### src/rtl/mips_cpu_pkg.sv
// Shared encodings for the multi-cycle MIPS control unit: states, instruction
// fields, ALU operation codes and the decoded control bundle.
package mips_cpu_pkg;

    typedef enum logic [2:0] {
        ST_FETCH, ST_DECODE, ST_EXEC, ST_MEM, ST_WB, ST_MULDIV, ST_HALT
    } state_t;

    typedef enum logic [2:0] {
        CLS_NOP, CLS_ALU_R, CLS_ALU_I, CLS_LOAD, CLS_STORE, CLS_MULDIV, CLS_BRANCH, CLS_JUMP
    } instr_class_t;

    localparam logic [5:0] OP_RTYPE = 6'b000000, OP_REGIMM = 6'b000001, OP_J     = 6'b000010,
                           OP_JAL   = 6'b000011, OP_BEQ    = 6'b000100, OP_BNE   = 6'b000101,
                           OP_BLEZ  = 6'b000110, OP_BGTZ   = 6'b000111, OP_ADDIU = 6'b001001,
                           OP_SLTI  = 6'b001010, OP_SLTIU  = 6'b001011, OP_ANDI  = 6'b001100,
                           OP_ORI   = 6'b001101, OP_XORI   = 6'b001110, OP_LUI   = 6'b001111,
                           OP_LW    = 6'b100011, OP_SW     = 6'b101011;

    localparam logic [5:0] F_SLL  = 6'b000000, F_SRL   = 6'b000010, F_SRA  = 6'b000011,
                           F_SLLV = 6'b000100, F_SRLV  = 6'b000110, F_SRAV = 6'b000111,
                           F_JR   = 6'b001000, F_JALR  = 6'b001001, F_MFHI = 6'b010000,
                           F_MTHI = 6'b010001, F_MFLO  = 6'b010010, F_MTLO = 6'b010011,
                           F_MULT = 6'b011000, F_MULTU = 6'b011001, F_DIV  = 6'b011010,
                           F_DIVU = 6'b011011, F_ADDU  = 6'b100001, F_SUBU = 6'b100011,
                           F_AND  = 6'b100100, F_OR    = 6'b100101, F_XOR  = 6'b100110,
                           F_NOR  = 6'b100111, F_SLT   = 6'b101010, F_SLTU = 6'b101011;

    localparam logic [4:0] RT_BLTZ = 5'b00000, RT_BGEZ = 5'b00001,
                           RT_BLTZAL = 5'b10000, RT_BGEZAL = 5'b10001;

    localparam logic [3:0] ALU_RTYPE = 4'b0000, ALU_ADD = 4'b0001, ALU_AND  = 4'b0010,
                           ALU_EQ    = 4'b0011, ALU_GTZ = 4'b0100, ALU_GEZ  = 4'b0101,
                           ALU_LTZ   = 4'b0110, ALU_LEZ = 4'b0111, ALU_NE   = 4'b1000,
                           ALU_OR    = 4'b1001, ALU_SLTI = 4'b1010, ALU_SLTIU = 4'b1011,
                           ALU_XOR   = 4'b1100, ALU_LUI = 4'b1101;

    typedef struct packed {
        instr_class_t cls;
        logic [3:0]   aluop;
        logic         alusrc;
        logic         regdst;
        logic         signed_data;
        logic         link;
        logic         halt_able;   // j/jr/jalr may stop the core on a zero target
    } ctrl_t;

endpackage

### src/rtl/mips_cpu_decode.sv
// Combinational instruction classifier: IR fields to class plus the static
// controls that stay constant for the whole instruction.
module mips_cpu_decode
    import mips_cpu_pkg::*;
(
    input  logic [5:0] opcode,
    input  logic [5:0] funct,
    input  logic [4:0] branch_type,
    output ctrl_t      ctrl
);

    always_comb begin
        ctrl = '0;
        case (opcode)
            OP_RTYPE: begin
                case (funct)
                    F_SLL, F_SRL, F_SRA, F_SLLV, F_SRLV, F_SRAV, F_MFHI, F_MTHI, F_MFLO,
                    F_MTLO, F_ADDU, F_SUBU, F_AND, F_OR, F_XOR, F_NOR, F_SLT, F_SLTU: begin
                        ctrl.cls    = CLS_ALU_R;
                        ctrl.regdst = 1'b1;
                    end
                    F_MULT, F_MULTU, F_DIV, F_DIVU: ctrl.cls = CLS_MULDIV;
                    F_JR: begin
                        ctrl.cls       = CLS_JUMP;
                        ctrl.halt_able = 1'b1;
                    end
                    F_JALR: begin
                        ctrl.cls       = CLS_JUMP;
                        ctrl.link      = 1'b1;
                        ctrl.regdst    = 1'b1;
                        ctrl.halt_able = 1'b1;
                    end
                    default: ;
                endcase
            end
            OP_REGIMM: begin
                ctrl.cls         = CLS_BRANCH;
                ctrl.signed_data = 1'b1;
                case (branch_type)
                    RT_BLTZ:   ctrl.aluop = ALU_LTZ;
                    RT_BGEZ:   ctrl.aluop = ALU_GEZ;
                    RT_BLTZAL: begin ctrl.aluop = ALU_LTZ; ctrl.link = 1'b1; end
                    RT_BGEZAL: begin ctrl.aluop = ALU_GEZ; ctrl.link = 1'b1; end
                    default:   ctrl = '0;
                endcase
            end
            OP_J:   begin ctrl.cls = CLS_JUMP; ctrl.halt_able = 1'b1; end
            OP_JAL: begin ctrl.cls = CLS_JUMP; ctrl.link = 1'b1; end
            OP_BEQ, OP_BNE, OP_BLEZ, OP_BGTZ: begin
                ctrl.cls         = CLS_BRANCH;
                ctrl.signed_data = 1'b1;
                case (opcode)
                    OP_BEQ:  ctrl.aluop = ALU_EQ;
                    OP_BNE:  ctrl.aluop = ALU_NE;
                    OP_BLEZ: ctrl.aluop = ALU_LEZ;
                    default: ctrl.aluop = ALU_GTZ;
                endcase
            end
            OP_ADDIU, OP_SLTI, OP_SLTIU, OP_ANDI, OP_ORI, OP_XORI, OP_LUI: begin
                ctrl.cls    = CLS_ALU_I;
                ctrl.alusrc = 1'b1;
                // Logical immediates and lui are zero-extended.
                ctrl.signed_data = (opcode == OP_ADDIU) || (opcode == OP_SLTI) || (opcode == OP_SLTIU);
                case (opcode)
                    OP_ADDIU: ctrl.aluop = ALU_ADD;
                    OP_SLTI:  ctrl.aluop = ALU_SLTI;
                    OP_SLTIU: ctrl.aluop = ALU_SLTIU;
                    OP_ANDI:  ctrl.aluop = ALU_AND;
                    OP_ORI:   ctrl.aluop = ALU_OR;
                    OP_XORI:  ctrl.aluop = ALU_XOR;
                    default:  ctrl.aluop = ALU_LUI;
                endcase
            end
            OP_LW, OP_SW: begin
                ctrl.cls         = (opcode == OP_LW) ? CLS_LOAD : CLS_STORE;
                ctrl.aluop       = ALU_ADD;
                ctrl.alusrc      = 1'b1;
                ctrl.signed_data = 1'b1;
            end
            default: ;
        endcase
    end

endmodule

### src/rtl/mips_cpu_control_fsm.sv
// Multi-cycle MIPS control FSM: per-instruction state sequence, mult/div
// countdown and per-state gating of the decoded controls.
module mips_cpu_control_fsm
    import mips_cpu_pkg::*;
#(
    parameter int MULDIV_CYCLES = 32,
    parameter int CNT_W         = $clog2(MULDIV_CYCLES + 1)
) (
    input  logic       clk,
    input  logic       reset,
    input  logic [5:0] opcode,
    input  logic [5:0] funct,
    input  logic [4:0] branch_type,
    input  logic       mem_waitrequest,
    input  logic       halt_req,
    output logic       active,
    output logic       pc_write,
    output logic       ir_write,
    output logic       mem_read,
    output logic       mem_write,
    output logic       regwrite,
    output logic       memtoreg,
    output logic       regdst,
    output logic       alusrc,
    output logic       branch,
    output logic       jump,
    output logic       link,
    output logic       signed_data,
    output logic       hilo_write,
    output logic       iord,
    output logic [3:0] aluop
);

    localparam logic [CNT_W-1:0] CNT_LOAD = CNT_W'(MULDIV_CYCLES - 1);

    state_t           state_reg, state_next;
    logic [CNT_W-1:0] cnt_reg, cnt_next;
    ctrl_t            ctrl;

    mips_cpu_decode u_decode (
        .opcode      (opcode),
        .funct       (funct),
        .branch_type (branch_type),
        .ctrl        (ctrl)
    );

    always_ff @(posedge clk or posedge reset) begin
        if (reset) begin
            state_reg <= ST_FETCH;
            cnt_reg   <= '0;
        end else begin
            state_reg <= state_next;
            cnt_reg   <= cnt_next;
        end
    end

    always_comb begin
        state_next  = state_reg;
        cnt_next    = cnt_reg;
        active      = 1'b0;
        pc_write    = 1'b0;
        ir_write    = 1'b0;
        mem_read    = 1'b0;
        mem_write   = 1'b0;
        regwrite    = 1'b0;
        memtoreg    = 1'b0;
        regdst      = 1'b0;
        alusrc      = 1'b0;
        branch      = 1'b0;
        jump        = 1'b0;
        link        = 1'b0;
        signed_data = 1'b0;
        hilo_write  = 1'b0;
        iord        = 1'b0;
        aluop       = ALU_RTYPE;
        // Outputs are forced low for the whole reset pulse, not just after the edge.
        if (!reset) begin
            active = (state_reg != ST_HALT);
            case (state_reg)
                ST_FETCH: begin
                    mem_read = 1'b1;
                    ir_write = !mem_waitrequest;
                    pc_write = !mem_waitrequest;
                    if (!mem_waitrequest) state_next = ST_DECODE;
                end
                ST_DECODE: state_next = ST_EXEC;
                ST_EXEC: begin
                    aluop       = ctrl.aluop;
                    alusrc      = ctrl.alusrc;
                    regdst      = ctrl.regdst;
                    signed_data = ctrl.signed_data;
                    case (ctrl.cls)
                        CLS_ALU_R, CLS_ALU_I: state_next = ST_WB;
                        CLS_LOAD, CLS_STORE:  state_next = ST_MEM;
                        CLS_MULDIV: begin
                            state_next = ST_MULDIV;
                            cnt_next   = CNT_LOAD;
                        end
                        CLS_BRANCH: begin
                            branch     = 1'b1;
                            link       = ctrl.link;
                            regwrite   = ctrl.link;
                            state_next = ST_FETCH;
                        end
                        CLS_JUMP: begin
                            jump       = 1'b1;
                            link       = ctrl.link;
                            regwrite   = ctrl.link;
                            state_next = (ctrl.halt_able && halt_req) ? ST_HALT : ST_FETCH;
                        end
                        default: state_next = ST_FETCH;
                    endcase
                end
                ST_MEM: begin
                    iord      = 1'b1;
                    mem_read  = (ctrl.cls == CLS_LOAD);
                    mem_write = (ctrl.cls == CLS_STORE);
                    if (!mem_waitrequest) state_next = (ctrl.cls == CLS_LOAD) ? ST_WB : ST_FETCH;
                end
                ST_WB: begin
                    regwrite   = 1'b1;
                    memtoreg   = (ctrl.cls == CLS_LOAD);
                    regdst     = ctrl.regdst;
                    state_next = ST_FETCH;
                end
                ST_MULDIV: begin
                    if (cnt_reg == '0) begin
                        hilo_write = 1'b1;
                        state_next = ST_FETCH;
                    end else begin
                        cnt_next = cnt_reg - 1'b1;
                    end
                end
                ST_HALT: ;
                default: state_next = ST_FETCH;
            endcase
        end
    end

endmodule
### config.mk
export PLATFORM = ihp-sg13g2
export DESIGN_NAME = mips_cpu_control_fsm
export DESIGN_NICKNAME = d
export VERILOG_FILES = /design/src/rtl/mips_cpu_pkg.sv /design/src/rtl/mips_cpu_decode.sv /design/src/rtl/mips_cpu_control_fsm.sv
export SDC_FILE = /design/constraint.sdc
export NUM_CORES = 1
export LEC_CHECK = 0
export BUFFER_PORTS_ARGS = -buffer_cell sg13g2_buf_2
export CAP_MARGIN = 0
export CELL_PAD_IN_SITES_DETAIL_PLACEMENT = 1
export CELL_PAD_IN_SITES_GLOBAL_PLACEMENT = 1
export CORE_MARGIN = 18
export CORE_UTILIZATION = 42
export CTS_CLUSTER_SIZE = 7
export DETAILED_ROUTE_END_ITERATION = 10
export GPL_TIMING_DRIVEN = 0
export PLACE_DENSITY_LB_ADDON = 0.1
export SLEW_MARGIN = 20
export SYNTH_ARGS = -nofsm -noshare
export SYNTH_HDL_FRONTEND = slang
export SYNTH_HIERARCHICAL = 1
export SYNTH_SLANG_ARGS = --single-unit
### constraint.sdc
create_clock -name clk -period 2.35 [get_ports clk]
set_input_delay 0.235 -clock clk [delete_from_list [all_inputs] [get_ports clk]]
set_output_delay 0.235 -clock clk [all_outputs]
set_load 0.1 [all_outputs]
# After elaboration in Yosys (flattened, before gate mapping)
# Cells that the tools add are included.
# op_classes
n_addsub,1
eq_ne,61
muxes,61
bitwise_logic,2
n_reduce_logical,30
# ops
op,n
== test 6 bit (second input constant),10
== test 6 x 4 -> 1 bit (second input constant),9
== test 6 x 5 -> 1 bit (second input constant),8
== test 6 x 3 -> 1 bit (second input constant),7
case mux 3 bit (6 select lines),2
2-to-1 mux 1 bit,34
== test 6 x 2 -> 1 bit (second input constant),4
case mux 4 bit (6 select lines),1
== test 3 bit (second input constant),7
2-to-1 mux 3 bit,7
OR reduction 2 bit,10
OR reduction 19 bit,1
zero test 6 bit,3
OR reduction 18 bit,1
case mux 4 bit (4 select lines),1
== test 3 x 2 -> 1 bit (second input constant),4
2-to-1 mux 6 bit,2
case mux 3 bit (4 select lines),1
case mux 4 bit (3 select lines),1
case mux 6 bit (2 select lines),1
OR reduction 4 bit,3
== test 5 bit (second input constant),2
inequality test 2 bit (second input constant),5
case mux 1 bit (2 select lines),5
other kinds (21),26
# word_totals
reg_bits,9
in_bits,21
out_inout_bits,19
wordCells,157

# Longest topological paths before layout
# Gate-level depths: netlist of the first run.
# logic_depth
word_depth,9
depth_mapped,10
ltp_nobuf,8

# Cells and area by module
# The synthesis of the first run kept the hierarchy.
# modules_own_cells
module,instances,cells_per_inst,area_each_um2,seq_area_each_um2
mips_cpu_control_fsm,1,111,1427.8,440.9
mips_cpu_decode,1,83,780.1,0.0

# Least setup slack after synthesis of the first run
# OpenSTA, ideal clock, no wires.
# synth_timing
path_type,input to output
startpoint,in opcode[3]
endpoint,out memtoreg
t_arrival_ps,2364
required_time_ps,2115
slack_ps,-249
stages,7
n_path_buf,1
path_cell_list,buf_8 or4_1 nor2_2 o21ai_1 o21ai_1 nand3b_1 nor4_1
# synth_lines
element,line_no,text
"start, declared",mips_cpu_control_fsm.sv:11,"input logic [5:0] opcode,"
"end, declared",mips_cpu_control_fsm.sv:22,"output logic memtoreg,"

==> results.json, run 1 <==
{
  "boundaryPins": 40,
  "synth_comb_area_leader": "simple AND/OR/NAND/NOR gates",
  "rsz0062_at_grt": "no",
  "p_seq_share_pct": 41.6,
  "ir_drop_uv": 2730,
  "syn2layout_area_growth_pct": 22.9,
  "die_h_microns": 109,
  "synth_xor_area_share_pct": 0.657,
  "synth_compound_area_share_pct": 23.9,
  "power.switching_uw": 335,
  "dp_slack_ns": 0.145,
  "endpoint_kind": "primary output",
  "path_cells": "buf_2 -> buf_1 -> buf_1 -> or2_1 -> nor2_2 -> nand2_1 -> nand3_1 -> buf_1 -> nand3b_1 -> o21ai_1 -> nor2b_1 -> buf_2",
  "pwr-share-comb_pct": 48.3,
  "clock_path_buffers": 2,
  "drt-total-wl_microns": 6010,
  "holdWs_ns": 0.302,
  "die_area_sq_um": 11800,
  "core_region_area_sq_um": 4900,
  "hpwl_microns": 4990,
  "grt_pass1_wl_microns": 9950,
  "antenna_found_initial": 0,
  "die_w_microns": 109,
  "cp_slowest_stage_delay_ns": 0.23,
  "synth_fp_nets": 215,
  "yosys.area_share.simple_pct": 44.7,
  "synth_flop_cell": "dfrbpq_1",
  "min_path_cells": 2,
  "ff2ff_path_depth": 5,
  "detail-route-antenna-nets": 0,
  "fmax_ghz": 0.484,
  "cts_max_level": 1,
  "drt_iter0_drc": 57,
  "clk_latency_ns": 0.17,
  "taps": 0,
  "outcome": "complete, no violations",
  "synth_commonest_cells": "22 x o21ai_1, 18 x nor2b_1, 17 x a21oi_1",
  "grt_pass1_vias": 1616,
  "skew_ns": 0.00274,
  "largest_reg_flops": 6,
  "drc": 0,
  "yosysWarnings": 4,
  "cp.arrival_ns": 1.83,
  "setup_viol": 0,
  "drv_slew": 0,
  "cts_root_buffer": "buf_4",
  "swShare_pct": 40.3,
  "wl_metal4_microns": 39,
  "antenna_cells": 0,
  "yosys.cell_types.count": 31,
  "wl_per_cell_microns": 24.1,
  "internal-power_uw": 495,
  "tightest_slew_ns": 0.317,
  "leakage_uw": 0.120,
  "wl_metal2_microns": 3250,
  "grt_overflow": 0,
  "cp_max_fo": 8,
  "synth_seq_cells": 9,
  "synth_largest_area_cell": "dfrbpq_1",
  "vias": 1549,
  "path_clk_slew_ns": 0.04,
  "synthMuxAreaShare_pct": 1.64,
  "syn-instance-count": 194,
  "criticalPathCategory": "in -> out",
  "yosysTopAreaCellShare_pct": 20.0,
  "synth_area_leaders": "dfrbpq_1 20%, o21ai_1 9.0%, nor2b_1 7.4%",
  "maxCapViolCount": 0,
  "yosysSeqAreaShare_pct": 20.0,
  "min_period_ns": 2.07,
  "fanout_violations": 0,
  "hold_class": "reg -> reg",
  "timing.final.ws_setup_ns": 0.285,
  "synth.most_common_cell": "o21ai_1",
  "grt_usage_pct": 7.04,
  "clock_power_share_pct": 10.1,
  "drive_gt1_share_pct": 20.5,
  "hold_violations": 0,
  "avgSynthCellArea_sq_um": 11.4,
  "viasPerCell": 6.22,
  "crit_top_cell": "buf_1",
  "gp_congestion": 0.533,
  "powerDensity_nw_per_um2": 306,
  "setup.worst_path.start_class": "primary input",
  "portBuffers": 35,
  "nNetsFinal": 271,
  "cts.sinks": 9,
  "first_pass_iters": 4,
  "core.rowCount": 18,
  "fill_cells": 395,
  "period_share_pct": 87.9,
  "start_util_pct": 45.1,
  "numCtsBuffers": 3,
  "cts_tree": "built",
  "fin_setup_tns_ns": 0,
  "wl_metal3_microns": 2720,
  "cp_slowest_cell": "nand3b_1",
  "grt_max_degree": 9,
  "syn_area_sq_um": 2210,
  "relSlewSlack_pct": 87.3,
  "cp.required_ns": 2.12
}
==> placed cells by master, fill, tap and decap left out, types with 9 or more instances in the layout <==
cell,Yosys,layout
and2_1,11,11
buf_1,7,22
nand2b_1,9,9
o21ai_1,22,22
nand2_1,14,14
dfrbpq_1,9,9
buf_2,1,37
inv_1,12,13
nor2_1,11,11
a21oi_1,17,17
nor2b_1,18,18
==> critical path: cells and delay by family <==
| family | cells | cell delay (ns) |
|---|---|---|
| AO/OA/AOI/OAI | 1 | 0.14 |
| AND/OR/NAND/NOR | 6 | 0.72 |
| buffers and inverters | 5 | 0.74 |
==> repair_timing <==
item | 4_1_cts | 5_1_grt
setup buffers | 0 | 3
gates resized for setup | 0 | 0
setup endpoints to repair | 0 | 1
hold buffers | 0 | 0
hold endpoints to repair | 0 | 0
==> kinds of logic after synthesis <==
kind of cell,count (synthesis)
AOI/OAI and AO/OA,53
xor gates and xnor gates,1
and+or+nand+nor,105
muxes,2
buffers and inverters,24
DFF,9
==> layout make-up <==
class | count | area (sq um) | area share [%]
buffer | 12 | 136 | 5.01
clock inverter | 1 | 5.44 | 0.201
inverter | 12 | 65.3 | 2.41
clock buffer | 3 | 43.5 | 1.60
multi-input combinational | 161 | 1590 | 58.5
sequential | 9 | 441 | 16.2
timing repair buffer | 51 | 435 | 16.0
==> stage by stage <==
step / utilization [%] / instances / power, uW / instance area (sq um)
CTS: 54.9 / 246 / 831 / 2690
global placement: 52.0 / 229 / 707 / 2550
detailed placement: 53.9 / 242 / 745 / 2640
global route: 55.4 / 249 / 884 / 2710
finish: 55.4 / 249 / 830 / 2710
floorplan: - / 194 / 633 / 2230
==> per-layer routing <==
metal   share of wire [%]  GRT usage (%)  vias to the layer above
Metal2                 54           18.0                      734
Metal5                  0              0                        -
Metal4               0.65              0                        0
Metal1                  -              -                      798
Metal3                 45           11.1                       17
==> power groups by stage <==
stage | clock network, uW | registers, uW | logic [uW]
floorplan | 0 | 333 | 300
global placement | 0 | 342 | 364
detailed placement | 0 | 347 | 398
CTS | 85.3 | 345 | 400
global route | 89.9 | 354 | 440
finish | 84.1 | 345 | 401
==> final timing paths <==
path	startpoint	endpoint	slack (ns)
worst min register to register	cnt_reg[5]	cnt_reg[5]	0.30
worst max-delay path	opcode[1]	mem_read	0.28
worst max register to register	state_reg[2]	cnt_reg[3]	1.20
max in group asynchronous	reset	cnt_reg[2]	1.75
min in group asynchronous	reset	cnt_reg[4]	0.33
worst min-delay path	cnt_reg[5]	cnt_reg[5]	0.30
Note: power is estimated with default switching activity, not from simulation.
==> inputs of run 2 (changes only) <==
- CORE_UTILIZATION: 42 -> 43
- CTS_BUF_LIST: not set -> sg13g2_buf_4 sg13g2_buf_8
- SLEW_MARGIN: 20 -> not set
==> results.json, run 2 (synthesized netlist as in run 1, its figures left out) <==
{
  "leakage_uw": 0.116,
  "grt_max_degree": 9,
  "fmax_ghz": 0.453,
  "r2r_end": "cnt_reg[2]",
  "largest_reg_flops": 6,
  "cp_max_fo": 8,
  "reg2reg_from": "state_reg[2]",
  "clock_power_share_pct": 9.8,
  "path_depth": 10,
  "critPathBufInv": 3,
  "portBuffers": 35,
  "clock_path_buffers": 2,
  "first_pass_iters": 4,
  "cts_setup_buffers": 0,
  "hold_class": "in -> reg",
  "die_w_microns": 108,
  "drv_slew": 0,
  "drc": 0,
  "numCtsBuffers": 3,
  "timing.final.ws_setup_ns": 0.143,
  "nNetsFinal": 268,
  "cp_slowest_stage_delay_ns": 0.30,
  "endpoint_kind": "primary output",
  "cts_root_buffer": "buf_4",
  "drt-total-wl_microns": 6220,
  "syn2layout_area_growth_pct": 21.9,
  "hold_violations": 0,
  "cts_resized": 0,
  "path_cells": "buf_8 -> buf_1 -> or4_1 -> nor2_2 -> o21ai_1 -> o21ai_1 -> nand3b_1 -> o21ai_1 -> nor2b_1 -> buf_2",
  "dpl_cell_area_sq_um": 2640,
  "drt_iter0_drc": 73,
  "grt_overflow": 0,
  "taps": 0,
  "outcome": "complete, no violations",
  "postCtsHoldBufs": 0,
  "dp_slack_ns": 0.180,
  "cp.required_ns": 2.12,
  "grt_usage_pct": 7.68,
  "cts_max_level": 1,
  "holdWs_ns": 0.292,
  "drive_gt1_share_pct": 20.3,
  "relSlewSlack_pct": 87.8,
  "power.switching_uw": 345,
  "antenna_cells": 0,
  "cts.sinks": 9,
  "ff2ff_path_depth": 5,
  "core.rowCount": 18,
  "critPathTopFamily": "simple AND/OR/NAND/NOR gates",
  "detail-route-antenna-nets": 0,
  "period_share_pct": 93.9,
  "final_cell_area_sq_um": 2690,
  "wl_per_cell_microns": 25.3,
  "cp.arrival_ns": 1.97,
  "rsz0062_at_grt": "no",
  "setup_viol": 0,
  "hold_path_startpoint": "reset",
  "cp_slowest_cell": "or4_1",
  "die_h_microns": 108,
  "clk_latency_ns": 0.17,
  "internal-power_uw": 495,
  "setup.worst_path.start_class": "primary input",
  "pwr-share-comb_pct": 49.0,
  "powerDensity_nw_per_um2": 312,
  "gp_congestion": 0.546,
  "vias": 1581,
  "crit_top_cell": "o21ai_1",
  "ir_drop_uv": 2630,
  "p_seq_share_pct": 41.3,
  "cts_tree": "built",
  "grt_pass1_wl_microns": 10300,
  "start_util_pct": 45.7,
  "min_to": "state_reg[1]",
  "min_path_cells": 3,
  "grt_pass1_vias": 1672,
  "final_common_cell": "buf_2",
  "maxCapViolCount": 0,
  "r2r_slack_ns": 1.20,
  "viasPerCell": 6.43,
  "criticalPathCategory": "in -> out",
  "fin_setup_tns_ns": 0,
  "skew_ns": 0.00639,
  "layout_common_cells": "36 x buf_2, 22 x o21ai_1, 20 x buf_1",
  "core_region_area_sq_um": 4830,
  "min_period_ns": 2.21,
  "boundaryPins": 40,
  "tightest_slew_ns": 0.307,
  "die_area_sq_um": 11600,
  "path_clk_slew_ns": 0.04,
  "fanout_violations": 0,
  "hpwl_microns": 5170,
  "swShare_pct": 41.1,
  "antenna_found_initial": 0
}
==> run 2: cell types whose count changed in the layout (fill, tap and decap cells not counted), sizes merged <==
| cell | before | now |
|---|---|---|
| buf | 66 | 63 |
==> run 2: worst max-delay path by stage <==
stage	start	endpoint	slack, ns
finish	opcode[3]	mem_read	0.14
floorplan	opcode[3]	regdst	0.09
CTS	opcode[3]	mem_read	0.17
detailed placement	opcode[3]	mem_read	0.18
global placement	opcode[1]	mem_read	0.35
global route	opcode[3]	mem_read	0.009
==> run 2: metrics by stage <==
step	total power, uW	std cells	utilization, %
global placement	709	229	52.7
floorplan	633	194	-
finish	839	246	55.7
CTS	838	246	55.7
global route	890	246	55.7
detailed placement	755	242	54.7
==> run 2: per-layer routing <==
layer	wire, microns	global-route usage (%)	part of all wire (%)
Metal2	3320	20.2	53
Metal3	2770	11.6	45
Metal4	133	0	2.1
Metal5	0	0	0
==> run 2: final cells by class <==
cell class / count / area, sq um
clock inverter: 1 / 5.44
sequential: 9 / 441
multi-input combinational: 161 / 1590
buffer: 12 / 136
timing repair buffer: 48 / 412
inverter: 12 / 65.3
clock buffer: 3 / 43.5
fill: 401 / 2140
==> run 2: worst reg2reg max path, stage delays in order (launching register included) <==
cell and delay (ns):
dfrbpq_1 0.23, nor2b_2 0.21, nand2_2 0.08, buf_1 0.15, nor3_1 0.18, mux2_1 0.20
==> run 2: power groups by stage <==
stage	logic (uW)	clock network [uW]	registers, uW
final	411	82.0	346
after detailed placement	405	0	349
after global routing	450	86.8	353
after global placement	369	0	340
after floorplan	300	0	333
after CTS	409	82.2	346
